**config.mk**
```make
export PLATFORM = ihp-sg13g2
export DESIGN_NAME = count_call_collector
export DESIGN_NICKNAME = d
export VERILOG_FILES = /design/src/rtl/count_call_collector.sv
export SDC_FILE = /design/constraint.sdc
export NUM_CORES = 1
export LEC_CHECK = 0
export BUFFER_PORTS_ARGS = -buffer_cell sg13g2_buf_2
export CORE_ASPECT_RATIO = 1.1
export CORE_UTILIZATION = 40
export DETAILED_ROUTE_END_ITERATION = 10
export PLACE_DENSITY = 0.66
export SYNTH_ARGS = -nofsm -noshare
export SYNTH_HDL_FRONTEND = slang
export SYNTH_SLANG_ARGS = --single-unit
```
**constraint.sdc**
```tcl
create_clock -name clock -period 2.54 [get_ports clock]
set_input_delay 0.127 -clock clock [delete_from_list [all_inputs] [get_ports clock]]
set_output_delay 0.127 -clock clock [all_outputs]
set_load 0.02 [all_outputs]
```
**src/rtl/count_call_collector.sv**
```systemverilog
// count_call_collector: drives N calls into the `count` HLS component for each
// host command, collects the returns into a small first-word fall-through FIFO
// and streams them downstream with res_last marking the final result.
// Optional build macro COUNT_COLLECT_ORDER_CHECK_EN adds err_order, a sticky flag
// raised when returns within one command are not strictly increasing.
module count_call_collector #(
   parameter int unsigned DATA_W          = 32,
   parameter int unsigned CNT_W           = 16,
   parameter int unsigned FIFO_DEPTH      = 4,
   parameter int unsigned MAX_OUTSTANDING = 2
) (
   input  logic              clock,
   input  logic              resetn,
   input  logic              cmd_valid,
   output logic              cmd_ready,
   input  logic [CNT_W-1:0]  cmd_num_calls,
   output logic              comp_start,
   input  logic              comp_busy,
   input  logic              comp_done,
   output logic              comp_stall,
   input  logic [DATA_W-1:0] comp_returndata,
   output logic              res_valid,
   input  logic              res_ready,
   output logic [DATA_W-1:0] res_data,
   output logic              res_last,
   output logic              idle
`ifdef COUNT_COLLECT_ORDER_CHECK_EN
   ,
   output logic              err_order
`endif
);

   localparam int unsigned OUT_W  = $clog2(MAX_OUTSTANDING + 1);
   localparam int unsigned PTR_W  = (FIFO_DEPTH > 1) ? $clog2(FIFO_DEPTH) : 1;
   localparam int unsigned FCNT_W = $clog2(FIFO_DEPTH + 1);

   typedef enum logic [1:0] {
      ST_IDLE  = 2'd0,
      ST_ISSUE = 2'd1,
      ST_DRAIN = 2'd2
   } state_t;

   typedef struct packed {
      logic              last;
      logic [DATA_W-1:0] data;
   } entry_t;

   state_t              state_q, state_d;
   logic [CNT_W-1:0]    rem_issue_q, rem_issue_d;
   logic [CNT_W-1:0]    rem_ret_q, rem_ret_d;
   logic [OUT_W-1:0]    outst_q, outst_d;
   logic [FCNT_W-1:0]   fcnt_q, fcnt_d;
   logic [PTR_W-1:0]    wr_ptr_q, wr_ptr_d;
   logic [PTR_W-1:0]    rd_ptr_q, rd_ptr_d;
   entry_t              mem [FIFO_DEPTH];
   entry_t              push_entry;
   entry_t              head_d;
   logic                cmd_acc, call_acc, ret_acc, push, pop;
   logic                start_d;

   // Handshake decodes; returns are only honoured while a call is in flight
   always_comb begin
      cmd_acc    = cmd_valid && cmd_ready;
      call_acc   = comp_start && !comp_busy;
      comp_stall = (fcnt_q == FCNT_W'(FIFO_DEPTH));
      ret_acc    = comp_done && !comp_stall && (outst_q != '0);
      push       = ret_acc;
      pop        = res_valid && res_ready;
      push_entry = '{last: (rem_ret_q == CNT_W'(1)), data: comp_returndata};
   end

   // Next-state logic for the FSM, call/return counters and FIFO bookkeeping
   always_comb begin
      state_d     = state_q;
      rem_issue_d = rem_issue_q;
      rem_ret_d   = rem_ret_q;
      outst_d     = outst_q;
      fcnt_d      = fcnt_q;
      wr_ptr_d    = wr_ptr_q;
      rd_ptr_d    = rd_ptr_q;

      case (state_q)
         ST_IDLE: begin
            if (cmd_acc) begin
               rem_issue_d = cmd_num_calls;
               rem_ret_d   = cmd_num_calls;
               if (cmd_num_calls != '0) begin
                  state_d = ST_ISSUE;
               end
            end
         end
         ST_ISSUE: begin
            if (call_acc) begin
               rem_issue_d = rem_issue_q - CNT_W'(1);
               if (rem_issue_q == CNT_W'(1)) begin
                  state_d = ST_DRAIN;
               end
            end
         end
         ST_DRAIN: begin
            if ((rem_ret_q == '0) && (fcnt_q == '0)) begin
               state_d = ST_IDLE;
            end
         end
         default: state_d = ST_IDLE;
      endcase

      if (ret_acc) begin
         rem_ret_d = rem_ret_q - CNT_W'(1);
      end

      case ({call_acc, ret_acc})
         2'b10:   outst_d = outst_q + OUT_W'(1);
         2'b01:   outst_d = outst_q - OUT_W'(1);
         default: outst_d = outst_q;
      endcase

      if (push) begin
         wr_ptr_d = wr_ptr_q + PTR_W'(1);
      end
      if (pop) begin
         rd_ptr_d = rd_ptr_q + PTR_W'(1);
      end
      case ({push, pop})
         2'b10:   fcnt_d = fcnt_q + FCNT_W'(1);
         2'b01:   fcnt_d = fcnt_q - FCNT_W'(1);
         default: fcnt_d = fcnt_q;
      endcase
   end

   // Head of the FIFO after this cycle; bypass the write when it lands at the head
   always_comb begin
      head_d = mem[rd_ptr_d];
      if (push && (rd_ptr_d == wr_ptr_q)) begin
         head_d = push_entry;
      end
   end

   // Issue only with a call credit and guaranteed FIFO room for its return
   always_comb begin
      start_d = (state_d == ST_ISSUE) &&
                (rem_issue_d != '0) &&
                (32'(outst_d) < MAX_OUTSTANDING) &&
                ((32'(outst_d) + 32'(fcnt_d)) < FIFO_DEPTH);
   end

   // State, counters and registered outputs
   always_ff @(posedge clock or negedge resetn) begin
      if (!resetn) begin
         state_q     <= ST_IDLE;
         rem_issue_q <= '0;
         rem_ret_q   <= '0;
         outst_q     <= '0;
         fcnt_q      <= '0;
         wr_ptr_q    <= '0;
         rd_ptr_q    <= '0;
         comp_start  <= 1'b0;
         cmd_ready   <= 1'b1;
         idle        <= 1'b1;
         res_valid   <= 1'b0;
         res_data    <= '0;
         res_last    <= 1'b0;
      end else begin
         state_q     <= state_d;
         rem_issue_q <= rem_issue_d;
         rem_ret_q   <= rem_ret_d;
         outst_q     <= outst_d;
         fcnt_q      <= fcnt_d;
         wr_ptr_q    <= wr_ptr_d;
         rd_ptr_q    <= rd_ptr_d;
         comp_start  <= start_d;
         cmd_ready   <= (state_d == ST_IDLE);
         idle        <= (state_d == ST_IDLE) && (fcnt_d == '0);
         res_valid   <= (fcnt_d != '0);
         res_data    <= head_d.data;
         res_last    <= head_d.last;
      end
   end

   // FIFO storage; contents are only meaningful between the pointers
   always_ff @(posedge clock) begin
      if (push) begin
         mem[wr_ptr_q] <= push_entry;
      end
   end

`ifdef COUNT_COLLECT_ORDER_CHECK_EN
   logic              have_prev_q;
   logic [DATA_W-1:0] prev_q;

   // Sticky ordering error: each return after the first of a command must exceed its predecessor
   always_ff @(posedge clock or negedge resetn) begin
      if (!resetn) begin
         err_order   <= 1'b0;
         have_prev_q <= 1'b0;
         prev_q      <= '0;
      end else begin
         if (cmd_acc) begin
            have_prev_q <= 1'b0;
         end
         if (ret_acc) begin
            if (have_prev_q && (comp_returndata <= prev_q)) begin
               err_order <= 1'b1;
            end
            prev_q      <= comp_returndata;
            have_prev_q <= 1'b1;
         end
      end
   end
`endif

endmodule

```
**ihp-sg13g2_excerpts/config.mk**
```make
# From ihp-sg13g2/config.mk (excerpt)
# A value set with ?= is a default, which the design's own settings replace.
export DONT_USE_CELLS += \
sg13g2_lgcp_1 \
sg13g2_sighold \
sg13g2_slgcp_1 \
sg13g2_dfrbp_2
export MIN_ROUTING_LAYER    ?= Metal2
export MAX_ROUTING_LAYER    ?= Metal5
```
**ihp-sg13g2_excerpts/tech.lef**
```lef
# From ihp-sg13g2/lef/sg13g2_tech.lef (excerpt)
LAYER Metal1
  TYPE ROUTING ;
  DIRECTION HORIZONTAL ;
  PITCH 0.42 ;
  WIDTH 0.16 ;
END Metal1
LAYER Metal2
  TYPE ROUTING ;
  DIRECTION VERTICAL ;
  PITCH 0.48 ;
  WIDTH 0.20 ;
END Metal2
LAYER Metal3
  TYPE ROUTING ;
  DIRECTION HORIZONTAL ;
  PITCH 0.42 ;
  WIDTH 0.20 ;
END Metal3
LAYER Metal4
  TYPE ROUTING ;
  DIRECTION VERTICAL ;
  PITCH 0.48 ;
  WIDTH 0.20 ;
END Metal4
LAYER Metal5
  TYPE ROUTING ;
  DIRECTION HORIZONTAL ;
  PITCH 0.42 ;
  WIDTH 0.20 ;
END Metal5
# From ihp-sg13g2/lef/sg13g2_stdcell.lef (excerpt)
SITE CoreSite
  CLASS CORE ;
  SIZE 0.48 BY 3.78 ;
END CoreSite
```
**ihp-sg13g2_excerpts/setRC.tcl**
```tcl
# From ihp-sg13g2/setRC.tcl (excerpt)
# kohm/um and pF/um, for estimates until the routed wires are extracted.
set_layer_rc -layer Metal2 -resistance 2.53519E-03 -capacitance 1.69121E-04
set_layer_rc -layer Metal3 -resistance 1.54329E-03 -capacitance 1.82832E-04
set_layer_rc -layer Metal4 -resistance 6.31424E-04 -capacitance 1.66454E-04
set_layer_rc -layer Metal5 -resistance 6.84051E-04 -capacitance 8.57431E-05
set_wire_rc -signal -resistance 2.07259E-03 -capacitance 1.73072E-04
set_wire_rc -clock -resistance 2.48603E-03 -capacitance 1.44812E-04
```
**ihp-sg13g2_excerpts/cells.lib**
```liberty
/* Excerpt of the cell library that the flow read, with its values unchanged. Cells: for some kinds
   of gate, the type with the most total area after synthesis of the first run. Some cells of the
   worst setup path after layout of the first run are included. Delay tables are given for some arcs
   of that path. Of an arc's conditions, only those that set its delay on the path are kept. The
   other tables are samples, cut to their first index points. Everything else is left out. */
/* ihp-sg13g2/lib/sg13g2_stdcell_typ_1p20V_25C.lib */
library (sg13g2_stdcell_typ_1p20V_25C) {
  delay_model : table_lookup;
  capacitive_load_unit (1,pf);
  leakage_power_unit : "1pW";
  time_unit : "1ns";
  voltage_unit : "1V";
  input_threshold_pct_fall : 50;
  input_threshold_pct_rise : 50;
  nom_temperature : 25;
  nom_voltage : 1.2;
  output_threshold_pct_fall : 50;
  output_threshold_pct_rise : 50;
  slew_lower_threshold_pct_fall : 20;
  slew_lower_threshold_pct_rise : 20;
  slew_upper_threshold_pct_fall : 80;
  slew_upper_threshold_pct_rise : 80;
  operating_conditions (sg13g2_stdcell_typ_1p20V_25C) {
    process : 1;
    temperature : 25;
    voltage : 1.2;
  }
  power_lut_template (POWER_7x7ds1) {
    variable_1 : input_transition_time;
    variable_2 : total_output_net_capacitance;
  }
  lu_table_template (TIMING_DELAY_7x7ds1) {
    variable_1 : input_net_transition;
    variable_2 : total_output_net_capacitance;
  }
  power_lut_template (passive_POWER_7x1ds1) {
    variable_1 : input_transition_time;
  }
  cell (sg13g2_a221oi_1) {
    area : 14.5152;
    cell_leakage_power : 157.856;
    pin (Y) {
      direction : "output";
      function : "!((A1*A2)+(B1*B2)+C1)";
      max_capacitance : 0.3;
    }
    pin (A1) {
      direction : "input";
      capacitance : 0.00296655;
      rise_capacitance : 0.00294125;
      fall_capacitance : 0.00299185;
    }
    pin (A2) {
      direction : "input";
      capacitance : 0.00300247;
      rise_capacitance : 0.00305076;
      fall_capacitance : 0.00295419;
    }
    pin (B1) {
      direction : "input";
      capacitance : 0.00292453;
      rise_capacitance : 0.00291621;
      fall_capacitance : 0.00293285;
    }
    pin (B2) {
      direction : "input";
      capacitance : 0.00302059;
      rise_capacitance : 0.00308525;
      fall_capacitance : 0.00295594;
    }
    pin (C1) {
      direction : "input";
      capacitance : 0.0028559;
      rise_capacitance : 0.00293337;
      fall_capacitance : 0.00277843;
    }
  }
  cell (sg13g2_buf_1) {
    area : 7.2576;
    pin (X) {
      direction : "output";
      function : "A";
      max_capacitance : 0.3;
      timing () {
        related_pin : "A";
        timing_sense : positive_unate;
        timing_type : combinational;
        cell_rise (TIMING_DELAY_7x7ds1) {
          index_1 ("0.0186, 0.0966, 0.174, 0.3294, 0.6408, 1.263, 2.5074");
          index_2 ("0.001, 0.0234, 0.039, 0.0648, 0.108, 0.18, 0.3");
          values ( \
            "0.0497009, 0.115315, 0.158891, 0.230819, 0.350969, 0.551218, 0.884669", \
            "0.0829743, 0.149228, 0.192875, 0.26469, 0.385024, 0.585176, 0.91895", \
            "0.103788, 0.170779, 0.214343, 0.286279, 0.406452, 0.606907, 0.940268", \
            "0.132908, 0.202704, 0.246186, 0.317797, 0.437829, 0.63809, 0.971759", \
            "0.172056, 0.249008, 0.292117, 0.363637, 0.483223, 0.683356, 1.01661", \
            "0.224761, 0.315172, 0.358203, 0.429152, 0.5489, 0.747993, 1.08054", \
            "0.295565, 0.406667, 0.45348, 0.525325, 0.64542, 0.845755, 1.1786" \
          );
        }
      }
    }
    pin (A) {
      direction : "input";
      capacitance : 0.00226339;
      rise_capacitance : 0.00229273;
      fall_capacitance : 0.00223405;
    }
  }
  cell (sg13g2_buf_2) {
    area : 9.072;
    cell_leakage_power : 181.545;
    pin (X) {
      direction : "output";
      function : "A";
      max_capacitance : 0.6;
    }
    pin (A) {
      direction : "input";
      capacitance : 0.00261926;
      rise_capacitance : 0.002663;
      fall_capacitance : 0.00257552;
    }
  }
  cell (sg13g2_dfrbpq_1) {
    area : 48.9888;
    cell_leakage_power : 510.516;
    pin (Q) {
      direction : "output";
      function : "IQ";
      max_capacitance : 0.3;
    }
    pin (CLK) {
      direction : "input";
      capacitance : 0.00276968;
      rise_capacitance : 0.00296935;
      fall_capacitance : 0.00253673;
      internal_power () {
        rise_power (passive_POWER_7x1ds1) {
          index_1 ("0.0186, 0.0966");
          values ( \
            "0.0110468, 0.0106605" \
          );
        }
      }
    }
    pin (D) {
      direction : "input";
      capacitance : 0.00141962;
      rise_capacitance : 0.00140953;
      fall_capacitance : 0.00142972;
    }
    pin (RESET_B) {
      direction : "input";
      capacitance : 0.00508666;
      rise_capacitance : 0.00509659;
      fall_capacitance : 0.00507838;
    }
    ff (IQ,IQN) {
      clear : "RESET_B'";
      clocked_on : "CLK";
      next_state : "D";
    }
  }
  cell (sg13g2_mux2_1) {
    area : 18.144;
    cell_leakage_power : 246.339;
    pin (X) {
      direction : "output";
      function : "(!S*A0)+(S*A1)";
      max_capacitance : 0.3;
      internal_power () {
        related_pin : "S";
        rise_power (POWER_7x7ds1) {
          index_1 ("0.0186, 0.0966");
          index_2 ("0.001, 0.0234, 0.039");
          values ( \
            "0.00907677, 0.00945737, 0.00948487", \
            "0.00898543, 0.00934673, 0.00940513" \
          );
        }
      }
    }
    pin (A0) {
      direction : "input";
      capacitance : 0.00278055;
      rise_capacitance : 0.00282301;
      fall_capacitance : 0.00273808;
    }
    pin (A1) {
      direction : "input";
      capacitance : 0.00288461;
      rise_capacitance : 0.0029269;
      fall_capacitance : 0.00284232;
    }
    pin (S) {
      direction : "input";
      capacitance : 0.00505031;
      rise_capacitance : 0.00509659;
      fall_capacitance : 0.00500403;
    }
  }
  cell (sg13g2_mux4_1) {
    area : 38.1024;
    pin (X) {
      direction : "output";
      function : "(A0*(!S0*!S1))+(A1*(S0*!S1))+(A2*(!S0*S1))+(A3*(S0*S1))";
      max_capacitance : 0.3;
      timing () {
        related_pin : "S0";
        timing_sense : negative_unate;
        timing_type : combinational;
        when : "(A2 * !A3 * S1)";
        cell_fall (TIMING_DELAY_7x7ds1) {
          index_1 ("0.0186, 0.0966, 0.174, 0.3294, 0.6408, 1.263, 2.5074");
          index_2 ("0.001, 0.0234, 0.039, 0.0648, 0.108, 0.18, 0.3");
          values ( \
            "0.194835, 0.275779, 0.316005, 0.376246, 0.473544, 0.633285, 0.898353", \
            "0.234428, 0.315231, 0.355565, 0.416041, 0.513167, 0.672991, 0.938279", \
            "0.259685, 0.3404, 0.380296, 0.440952, 0.538142, 0.697789, 0.963171", \
            "0.296848, 0.377372, 0.417106, 0.477745, 0.574825, 0.734406, 0.999884", \
            "0.352369, 0.433161, 0.472763, 0.533236, 0.630368, 0.789764, 1.05485", \
            "0.432988, 0.514317, 0.554269, 0.61458, 0.711835, 0.871289, 1.13639", \
            "0.545097, 0.628162, 0.66899, 0.729649, 0.827378, 0.987331, 1.25271" \
          );
        }
      }
    }
    pin (A0) {
      direction : "input";
      capacitance : 0.0027824;
      rise_capacitance : 0.00282588;
      fall_capacitance : 0.00273892;
    }
    pin (A1) {
      direction : "input";
      capacitance : 0.00275974;
      rise_capacitance : 0.00280055;
      fall_capacitance : 0.00271894;
    }
    pin (A2) {
      direction : "input";
      capacitance : 0.00278105;
      rise_capacitance : 0.0028228;
      fall_capacitance : 0.0027393;
    }
    pin (A3) {
      direction : "input";
      capacitance : 0.00284281;
      rise_capacitance : 0.00288339;
      fall_capacitance : 0.00280222;
    }
    pin (S0) {
      direction : "input";
      capacitance : 0.00824878;
      rise_capacitance : 0.00983066;
      fall_capacitance : 0.0066669;
    }
    pin (S1) {
      direction : "input";
      capacitance : 0.00501805;
      rise_capacitance : 0.0050733;
      fall_capacitance : 0.0049628;
    }
  }
  cell (sg13g2_nand2_1) {
    area : 7.2576;
    pin (Y) {
      direction : "output";
      function : "!(A*B)";
      max_capacitance : 0.3;
      timing () {
        related_pin : "A";
        timing_sense : negative_unate;
        timing_type : combinational;
        cell_fall (TIMING_DELAY_7x7ds1) {
          index_1 ("0.0186, 0.0966, 0.174, 0.3294, 0.6408, 1.263, 2.5074");
          index_2 ("0.001, 0.0234, 0.039, 0.0648, 0.108, 0.18, 0.3");
          values ( \
            "0.0301493, 0.124142, 0.187883, 0.29313, 0.469409, 0.762919, 1.25192", \
            "0.0529312, 0.165599, 0.230177, 0.335584, 0.511926, 0.805905, 1.2946", \
            "0.0657727, 0.201198, 0.27019, 0.377409, 0.55381, 0.84744, 1.33675", \
            "0.083334, 0.257155, 0.338092, 0.455491, 0.636576, 0.930417, 1.41947", \
            "0.108238, 0.339725, 0.442995, 0.58445, 0.789091, 1.09727, 1.58804", \
            "0.142924, 0.458353, 0.594399, 0.778627, 1.03151, 1.38982, 1.91688", \
            "0.191579, 0.617376, 0.80621, 1.05328, 1.38733, 1.84044, 2.47157" \
          );
        }
      }
    }
    pin (A) {
      direction : "input";
      capacitance : 0.00288593;
      rise_capacitance : 0.00292764;
      fall_capacitance : 0.00284422;
    }
    pin (B) {
      direction : "input";
      capacitance : 0.00297812;
      rise_capacitance : 0.00309603;
      fall_capacitance : 0.0028602;
    }
  }
  cell (sg13g2_o21ai_1) {
    area : 9.072;
    cell_leakage_power : 126.64;
    pin (Y) {
      direction : "output";
      function : "!((A1+A2)*B1)";
      max_capacitance : 0.3;
    }
    pin (A1) {
      direction : "input";
      capacitance : 0.00337155;
      rise_capacitance : 0.00346418;
      fall_capacitance : 0.00327892;
    }
    pin (A2) {
      direction : "input";
      capacitance : 0.0033406;
      rise_capacitance : 0.00352754;
      fall_capacitance : 0.00315366;
    }
    pin (B1) {
      direction : "input";
      capacitance : 0.00320963;
      rise_capacitance : 0.00329962;
      fall_capacitance : 0.00311964;
    }
  }
}
```
# After elaboration in Yosys (flattened, before gate mapping)
# Memories as Yosys holds them, arrays and structs flattened. A register that Yosys moved wholly into a read port is not among the register bits.
# Cells that the tools add are included.
# W data, S select, Z words.
# op_classes
add_sub_neg	9
n_lt_le_gt_ge	2
eq_ne	10
n_mux	17
reduce_logical	25
# op_table
op	count
$mux W16	5
$eq A16 B1 Y1 const B	2
$pmux W16 S2	1
$reduce_bool A16 Y1	2
$sub A16 B1 Y16 const B	2
$logic_not A16 Y1	1
$mux W2	6
$logic_and A1 B1 Y1	10
$eq A2 B1 Y1 const B	4
$add A2 B1 Y2 const B	3
$eq A2 B2 Y1 const B	3
$logic_not A3 Y1	2
$pmux W2 S3	1
$pmux W3 S2	1
$reduce_bool A2 Y1	3
$add A2 B3 Y4	1
$logic_not A2 Y1	2
$lt A4 B3 Y1 const B	1
$pmux W2 S2	1
$add A3 B1 Y3 const B	1
$eq A3 B3 Y1 const B	1
$logic_not A1 Y1	3
$reduce_bool A3 Y1	1
$sub A3 B1 Y3 const B	1
other kinds (4)	5
# word_totals
ff_bits	47
ram_bits	132
in_bits	54
out_inout_bits	38
word_cells	75
memories	1
# memory_table
name	depth	width	read_ports	rd_ports_with_merged_regs	write_ports	line	source
mem	4	33	1	1	1	55	entry_t mem [FIFO_DEPTH];

# Longest topological paths before layout
# Gate-level depths: netlist of the first run.
# depth
ltp_word	9
depth_mapped	10

# Worst setup path before layout of the first run
# No wires, ideal clock.
# synth_path
path_type	reg2reg
from	register res_valid
to	register res_data[10], read port of mem
arrival_time_ps	1386
required_time_ps	2418
setup_slack_ps	1032
stages_incl_launch_ff	7
path_buffers	2
synth_period_minus_slack_ps	1508
cell_sequence	dfrbpq_1 nand2_1 xor2_1 buf_4 buf_1 mux4_1 mux2_1
# synth_between
elab_chain_len	2
# synth_lines
item	line	source
start: declaration	22	output logic res_valid,
start signal: assignment	174	res_valid <= (fcnt_d != '0);
$logic_and A1 B1 Y1	68	pop = res_valid && res_ready;
$mux W2	121	if (pop) begin
end: declaration	24	output logic [DATA_W-1:0] res_data,
# Every way passes these cells.
# A chain may end at the register's enable or synchronous reset.

# Worst setup path after layout of the first run
# layout_path
from	register res_valid
to	register res_data[0], read port of mem
# Same word-level chain as after synthesis.

# Use of the excerpt's cells after synthesis of the first run
# synth_cell_usage
cell_type	count	area_um2
dfrbpq_1	212	10385.6
mux2_1	162	2939.3
mux4_1	33	1257.4
o21ai_1	33	299.4
a221oi_1	15	217.7
buf_2	22	199.6
nand2_1	25	181.4
buf_1	17	123.4
other types (31)	235	2410.9
total	754	18014.8

# Cell delays on the worst setup path of the routed design of the first run
# Extracted parasitics: loads include the wires, and delays are computed at the effective capacitance, not at the whole load.
# layout_launch
path_type	reg2reg
launch_clk_at_ns	0.3009
# layout_arcs
cell_type	pins	edges	wire_delay_in_ns	input_slew_ns	fanout	load_pF	arc_delay_ns	t_out_ns
dfrbpq_1	CLK->Q	rise->rise	0.0000	0.0256	4	0.0184	0.2102	0.5111
nand2_1	A->Y	rise->fall	0.0002	0.0822	5	0.0249	0.1638	0.6750
xor2_1	B->X	fall->rise	0.0002	0.1512	2	0.0089	0.1394	0.8146
buf_1	A->X	rise->rise	0.0001	0.1001	8	0.0708	0.2814	1.0961
buf_1	A->X	rise->rise	0.0014	0.2916	8	0.1089	0.4316	1.5291
mux4_1	S0->X	rise->fall	0.0014	0.4446	1	0.0038	0.3274	1.8580
mux2_1	A0->X	fall->fall	0.0000	0.0492	1	0.0029	0.1161	1.9741
# layout_capture
arrival_time_ns	1.9741
required_time_ns	2.7175
setup_slack_ns	0.7434

==> results of run 1 <==
-- final timing paths --
path | cells past startpoint | slack [ns] | from | to
worst max register to register | 6 | 0.74 | res_valid$_DFF_PN0_ | res_data[0]$_DFF_PN0_
min in group asynchronous | 1 | 0.09 | resetn | res_data[10]$_DFF_PN0_
max in group asynchronous | 4 | 1.69 | resetn | res_data[26]$_DFF_PN0_
worst min register to register | 2 | 0.29 | mem[3][32]$_DFFE_PP_ | mem[3][32]$_DFFE_PP_
worst min-delay path | 3 | 0.03 | cmd_num_calls[15] | rem_ret_q[15]$_DFFE_PN0P_
worst max-delay path | 6 | 0.74 | res_valid$_DFF_PN0_ | res_data[0]$_DFF_PN0_
-- synth_stat cells, drive strengths merged --
library cell  number
nand4              7
nand3             19
nand2b             9
a21o               3
nor3              19
nand3b             4
xnor2              8
and2              11
nor2b              8
tiehi              1
nor4              20
o21ai             33
mux2             162
nor2              17
inv               32
a221oi            15
dfrbpq           212
or2                6
xor2               5
buf               57
a22oi             11
a21oi             19
nand2             27
or4                5
mux4              33
and4               2
and3               5
or3                4
-- metal layers --
layer | track usage (%) | up-vias | part of all wire, %
Metal3 | 11.3 | 96 | 45
Metal1 | - | 3330 | -
Metal5 | 0 | - | 0
Metal4 | 0 | 0 | 1.6
Metal2 | 16.7 | 2766 | 53
-- area by class of cell --
type                            count  area (µm²)  share of cell area [%]
Sequential cell                   212       10400                    49.4
Multi-Input combinational cell    452        6820                    32.4
Clock buffer                       33        1390                    6.60
Timing Repair Buffer              153        1300                    6.18
Tie cell                          132         958                    4.55
Inverter                           32         174                   0.828
Clock inverter                      1        10.9                  0.0518
-- sequential cells by signal, indices dropped and copies added, names as in the netlist --
signal	cells
cmd_ready	1
comp_start	1
fcnt_q	3
idle	1
mem	132
outst_q	2
rd_ptr_q	2
rem_issue_q	16
rem_ret_q	16
res_data	32
res_last	1
res_valid	1
state_q	2
wr_ptr_q	2
-- through the flow --
| stage | total power [mW] | hold slack (ns) | util, % | worst slack, ns |
|---|---|---|---|---|
| after floorplan | 10.4 | 0.224 | - | 1.03 |
| after global routing | 14.6 | 0.0175 | 47.5 | 0.586 |
| after detailed placement | 11.4 | 0.280 | 44.3 | 0.752 |
| after global placement | 11.3 | 0.275 | 44.3 | 0.764 |
| after CTS | 14.1 | 0.0126 | 47.5 | 0.736 |
| final | 14.0 | 0.0259 | 47.5 | 0.743 |
-- worst min-delay path, stage by stage --
cell	delay [ns]
buf_2	0.08
inv_1	0.03
a221oi_1	0.06
-- power by group through the flow --
stage	Sequential, mW	Clock [mW]	Combinational (mW)
2_1_floorplan	7.27	0	3.16
3_3_place_gp	7.36	0	3.93
3_5_place_dp	7.37	0	4.00
4_1_cts	7.33	2.72	4.02
5_1_grt	7.45	2.83	4.32
6_report	7.31	2.70	3.95
-- logic make-up (layout without fill, tap and decap cells) --
kind of cell              count (synthesis)  after routing  share of synthesized area [%]
muxes                                   195            195                           23.3
AOI/OAI and AO/OA                        81             81                           4.70
and+or+nand+nor                         163            163                           8.80
DFF                                     212            212                           57.7
buffers and inverters                    89            219                           4.46
xor gates and xnor gates                 13             13                           1.05
other                                     1            132                         0.0403
==> impl_metrics.yaml, run 1 <==
worst_setup_path:
  critPathLaunchType: "flop"
  cp_common_cell: "buf_1"
  crit_chain: "nand2_1 > xor2_1 > buf_1 > buf_1 > mux4_1 > mux2_1"
  critPathBufInv: 2
  cp_slowest_cell: "buf_1"
  critPathMaxStageDelay_ns: 0.43
  endpoint_kind: "flop"
  crit_arrival_ns: 1.97
  cp.required_ns: 2.72
  critPathMaxFanout: 8
  crit_family: "buffers and inverters"
  path_class: "flop to flop"
floorplanning:
  dieArea_mm2: 0.0611
  dieWidth_um: 237
  io_pins: 92
  die_y_um: 258
  start_util_pct: 40.7
  tap-cell-count: 0
  core_area_mm2: 0.0443
  num_rows: 58
clocking:
  root_buffer: "buf_8"
  cts_setup_buffers: 0
  htreeDepth: 2
  ctsResizeCount: 0
  cts_sinks: 212
  clockBufferDepth: 3
  path_clk_slew_ns: 0.03
  cts-buffers-inserted: 32
  clock_latency_ns: 0.30
  cts_hold_buf: 0
  cts_tree: "built"
hold_path:
  hp-class: "primary input to flop"
power_and_ir_drop:
  switching_power_mw: 3.09
  leakage_nw: 1600
  p_comb_share_pct: 28.3
  p_int_mw: 10.9
  ir_drop_mv: 8.90
  power_frac_seq_pct: 52.4
  power_frac_clock_pct: 19.3
  power.density_mw_per_mm2: 664
  power_switching_share_pct: 22.1
timing:
  drv_slew: 0
  setup_viol: 0
  period_needed_ns: 1.80
  fanout_violations: 0
  final.setup.tns_ns: 0
  hold_viol: 0
  clock.fmax_ghz: 0.557
  period_share_pct: 70.7
  rsz0062_at_grt: "false"
  tightest_slew_ns: 0.478
  finalClockSkew_ns: 0.00814
  slew_headroom_pct: 81.0
routing:
  wl_metal3_um: 14300
  num_vias: 6192
  ant_nets: 0
  via_per_inst: 6.10
  route.detailed.drc: 0
  metal4_length_um: 497
  wl_per_cell_um: 31.0
  drtIter0Drc: 309
  routed_wl_um: 31400
  wl_metal2_um: 16600
  drtPass1Iterations: 4
logic_synthesis:
  yosysUniqueCellTypes: 39
  syn_area_per_cell_um2: 23.9
  synth-seq-cells: 212
  synth_area_mm2: 0.0180
  yosysTopAreaCell: "dfrbpq_1"
  ys_warn_count: 1
  synthCells: 754
  ys_seq_area_share_pct: 57.7
  yosys.area.top_type_share_pct: 57.7
  ys_top_cells_by_area: "dfrbpq_1 (58%), mux2_1 (16%), mux4_1 (7.0%), o21ai_1 (1.7%), a221oi_1 (1.2%)"
final_layout:
  final_cell_mix: "dfrbpq_1 (212), mux2_1 (162), tiehi (132)"
  n_antenna_cell: 0
  area_growth_pct: 16.8
  drive_gt1_share_pct: 14.4
  layout_commonest_cell: "dfrbpq_1"
  fin_area_mm2: 0.0210
  num-nets-final: 1069
  final_cells: 1015
  fillCellCount: 2448
place:
  gp_congestion: 0.489
  port_buffers: 91
  placed_area_mm2: 0.0196
  dp_hpwl_um: 23600
  dp_cells: 981
status:
  outcome: "finished clean"
global_route:
  grt_pass1_vias: 6814
  grt.total_usage_pct: 6.86
  grt_pass1_wl_um: 49000
  grt_max_degree: 9
  grt-ovfl-total: 0
  antenna_found_initial: 0
run:
  drv_cap: 0
Note: power is estimated with default switching activity, not from simulation.
==> inputs of run 2 (changes only) <==
Settings changed: ABC_AREA set to 1.
Clock period 2.54 ns to 1.75 ns, I/O delays scaled along.
==> impl_metrics.yaml, run 2 <==
power_and_ir_drop:
  leakage_nw: 1580
  power.density_mw_per_mm2: 849
  ir_drop_mv: 31.9
global_route:
  grt_max_degree: 9
  antenna_found_initial: 0
  grt.total_usage_pct: 7.17
  grt-ovfl-total: 0
  grt_pass1_wl_um: 54300
  grt_pass1_vias: 8606
timing:
  slew_headroom_pct: 86.6
  drv_slew: 0
  finalClockSkew_ns: 0.0118
  clock.fmax_ghz: 0.641
  period_needed_ns: 1.56
  fanout_violations: 0
  setup_viol: 0
  period_share_pct: 89.2
  tightest_slew_ns: 0.336
  final.setup.tns_ns: 0
  hold_viol: 0
  hold_slack_ns: 0.0259
  rsz0062_at_grt: "false"
floorplanning:
  io_pins: 92
  num_rows: 59
  start_util_pct: 40.6
  tap-cell-count: 0
  die_y_um: 261
  core_area_mm2: 0.0456
  dieArea_mm2: 0.0626
  dieWidth_um: 240
clocking:
  cts_hold_buf: 0
  path_clk_slew_ns: 0.03
  clock_latency_ns: 0.30
  cts_tree: "built"
  clockBufferDepth: 3
  cts_setup_buffers: 0
  cts-buffers-inserted: 32
  root_buffer: "buf_8"
  cts_sinks: 212
  ctsResizeCount: 0
  htreeDepth: 2
worst_setup_path:
  endpoint_kind: "flop"
  critPathLaunchType: "flop"
  critPathBufInv: 5
  path_class: "flop to flop"
  critPathMaxFanout: 8
  critPathMaxStageDelay_ns: 0.18
  reg2reg_depth: 12
  cp.required_ns: 1.92
  path_depth: 12
  crit_arrival_ns: 1.73
  crit_family: "buffers and inverters"
  crit_chain: "nand2_1 > inv_1 > nand2_1 > xnor2_1 > buf_4 > buf_2 > buf_2 > buf_2 > o21ai_1 > o21ai_1 > nand2_1 > o21ai_1"
  cp_slowest_cell: "dfrbpq_1"
final_layout:
  layout_commonest_cell: "o21ai_1"
  multi_input_area_mm2: 0.00678
  fillCellCount: 2723
  area_growth_pct: 19.6
  num-nets-final: 1573
  drive_gt1_share_pct: 12.0
  n_antenna_cell: 0
  final_cell_mix: "o21ai_1 (289), nand2_1 (244), dfrbpq_1 (212)"
  largest_reg_flops: 132
  reg_top3: "mem (132), res_data (32)"
  regArea_mm2: 0.0104
  regMostFlops: "mem"
logic_synthesis:
  post-synth-top-count-cell: "o21ai_1"
  yosysUniqueCellTypes: 33
  syn_area_per_cell_um2: 15.4
  synth-seq-cells: 212
  synth_commonest_cells: "o21ai_1 (289), nand2_1 (244), dfrbpq_1 (212)"
  ys_seq_area_share_pct: 56.1
  synthCells: 1205
  synth_area_mm2: 0.0185
  ys_warn_count: 1
  yosys.area.top_type_share_pct: 56.1
  yosysTopAreaCell: "dfrbpq_1"
  synth_ff_type: "dfrbpq_1"
  ys_top_cells_by_area: "dfrbpq_1 (56%), o21ai_1 (14%), nand2_1 (9.6%), inv_1 (3.8%), nor2_1 (2.9%)"
place:
  gp_congestion: 0.492
  dp_hpwl_um: 26500
  port_buffers: 91
run:
  drv_cap: 0
routing:
  wl_metal3_um: 15400
  drtIter0Drc: 445
  via_per_inst: 5.57
  ant_nets: 0
  wl_metal2_um: 18200
  drtPass1Iterations: 4
  wl_per_cell_um: 22.5
  metal4_length_um: 548
  route.detailed.drc: 0
  routed_wl_um: 34200
  num_vias: 8457
status:
  outcome: "finished clean"
hold_path:
  whs_path_depth: 3
  hp-class: "primary input to flop"
## run 2: path summary, 6_finish.rpt
| check | endpoint | slack [ns] | startpoint |
|---|---|---|---|
| hold / removal | rem_ret_q[4]$_DFFE_PN0P_ | 0.03 | cmd_num_calls[4] |
| min in group asynchronous | rem_ret_q[13]$_DFFE_PN0P_ | 0.06 | resetn |
| hold reg to reg | mem[0][29]$_DFFE_PP_ | 0.29 | mem[0][29]$_DFFE_PP_ |
| setup / recovery | res_data[16]$_DFF_PN0_ | 0.19 | res_valid$_DFF_PN0_ |
| max in group asynchronous | rem_issue_q[3]$_DFF_PN0_ | 1.09 | resetn |
| setup reg to reg | res_data[16]$_DFF_PN0_ | 0.19 | res_valid$_DFF_PN0_ |
## run 2: cell families after synthesis
group / count (synthesis) / synth area share [%]
simple gates: 408 / 17.5
compound gates: 361 / 17.9
flops: 212 / 56.1
buf+inv: 208 / 7.22
xor+xnor: 14 / 1.10
mux: 1 / 0.0981
other cells: 1 / 0.0392
## run 2: layer usage
layer | up-vias | track usage, % | part of all wire (%)
Metal1 | 4589 | - | -
Metal2 | 3755 | 17.5 | 53
Metal3 | 113 | 11.7 | 45
Metal4 | 0 | 0 | 1.6
Metal5 | - | 0 | 0
## run 2: report_power, final
group	switching [mW]	internal (mW)
Clock	1.37	2.52
Combinational	3.17	1.84
Sequential	0.587	9.30
## run 2: cell type report
class,instances,share of cell area [%]
Clock inverter,1,0.0492
Inverter,135,3.38
Sequential cell,212,46.9
Multi-Input combinational cell,784,30.6
Clock buffer,33,6.27
Tie cell,132,4.33
Timing Repair Buffer,222,8.42
## run 2: stage by stage
stage / util (%) / instance area [µm²] / cells / setup slack [ns] / power, mW
final: 48.5 / 22100 / 1519 / 0.190 / 18.8
after global routing: 48.5 / 22100 / 1519 / 0.00175 / 19.9
after CTS: 48.5 / 22100 / 1519 / 0.110 / 18.9
after detailed placement: 45.4 / 20700 / 1485 / 0.123 / 14.9
after global placement: 45.4 / 20700 / 1485 / 0.144 / 14.8
after floorplan: - / 19500 / 1336 / 0.355 / 13.2
## run 2: worst register-to-register path, delay by kind of cell (launching register included)
family	cells	stage delay, ns
simple gates	3	0.23
xor+xnor	1	0.14
flops	1	0.18
buf+inv	5	0.65
compound gates	3	0.22
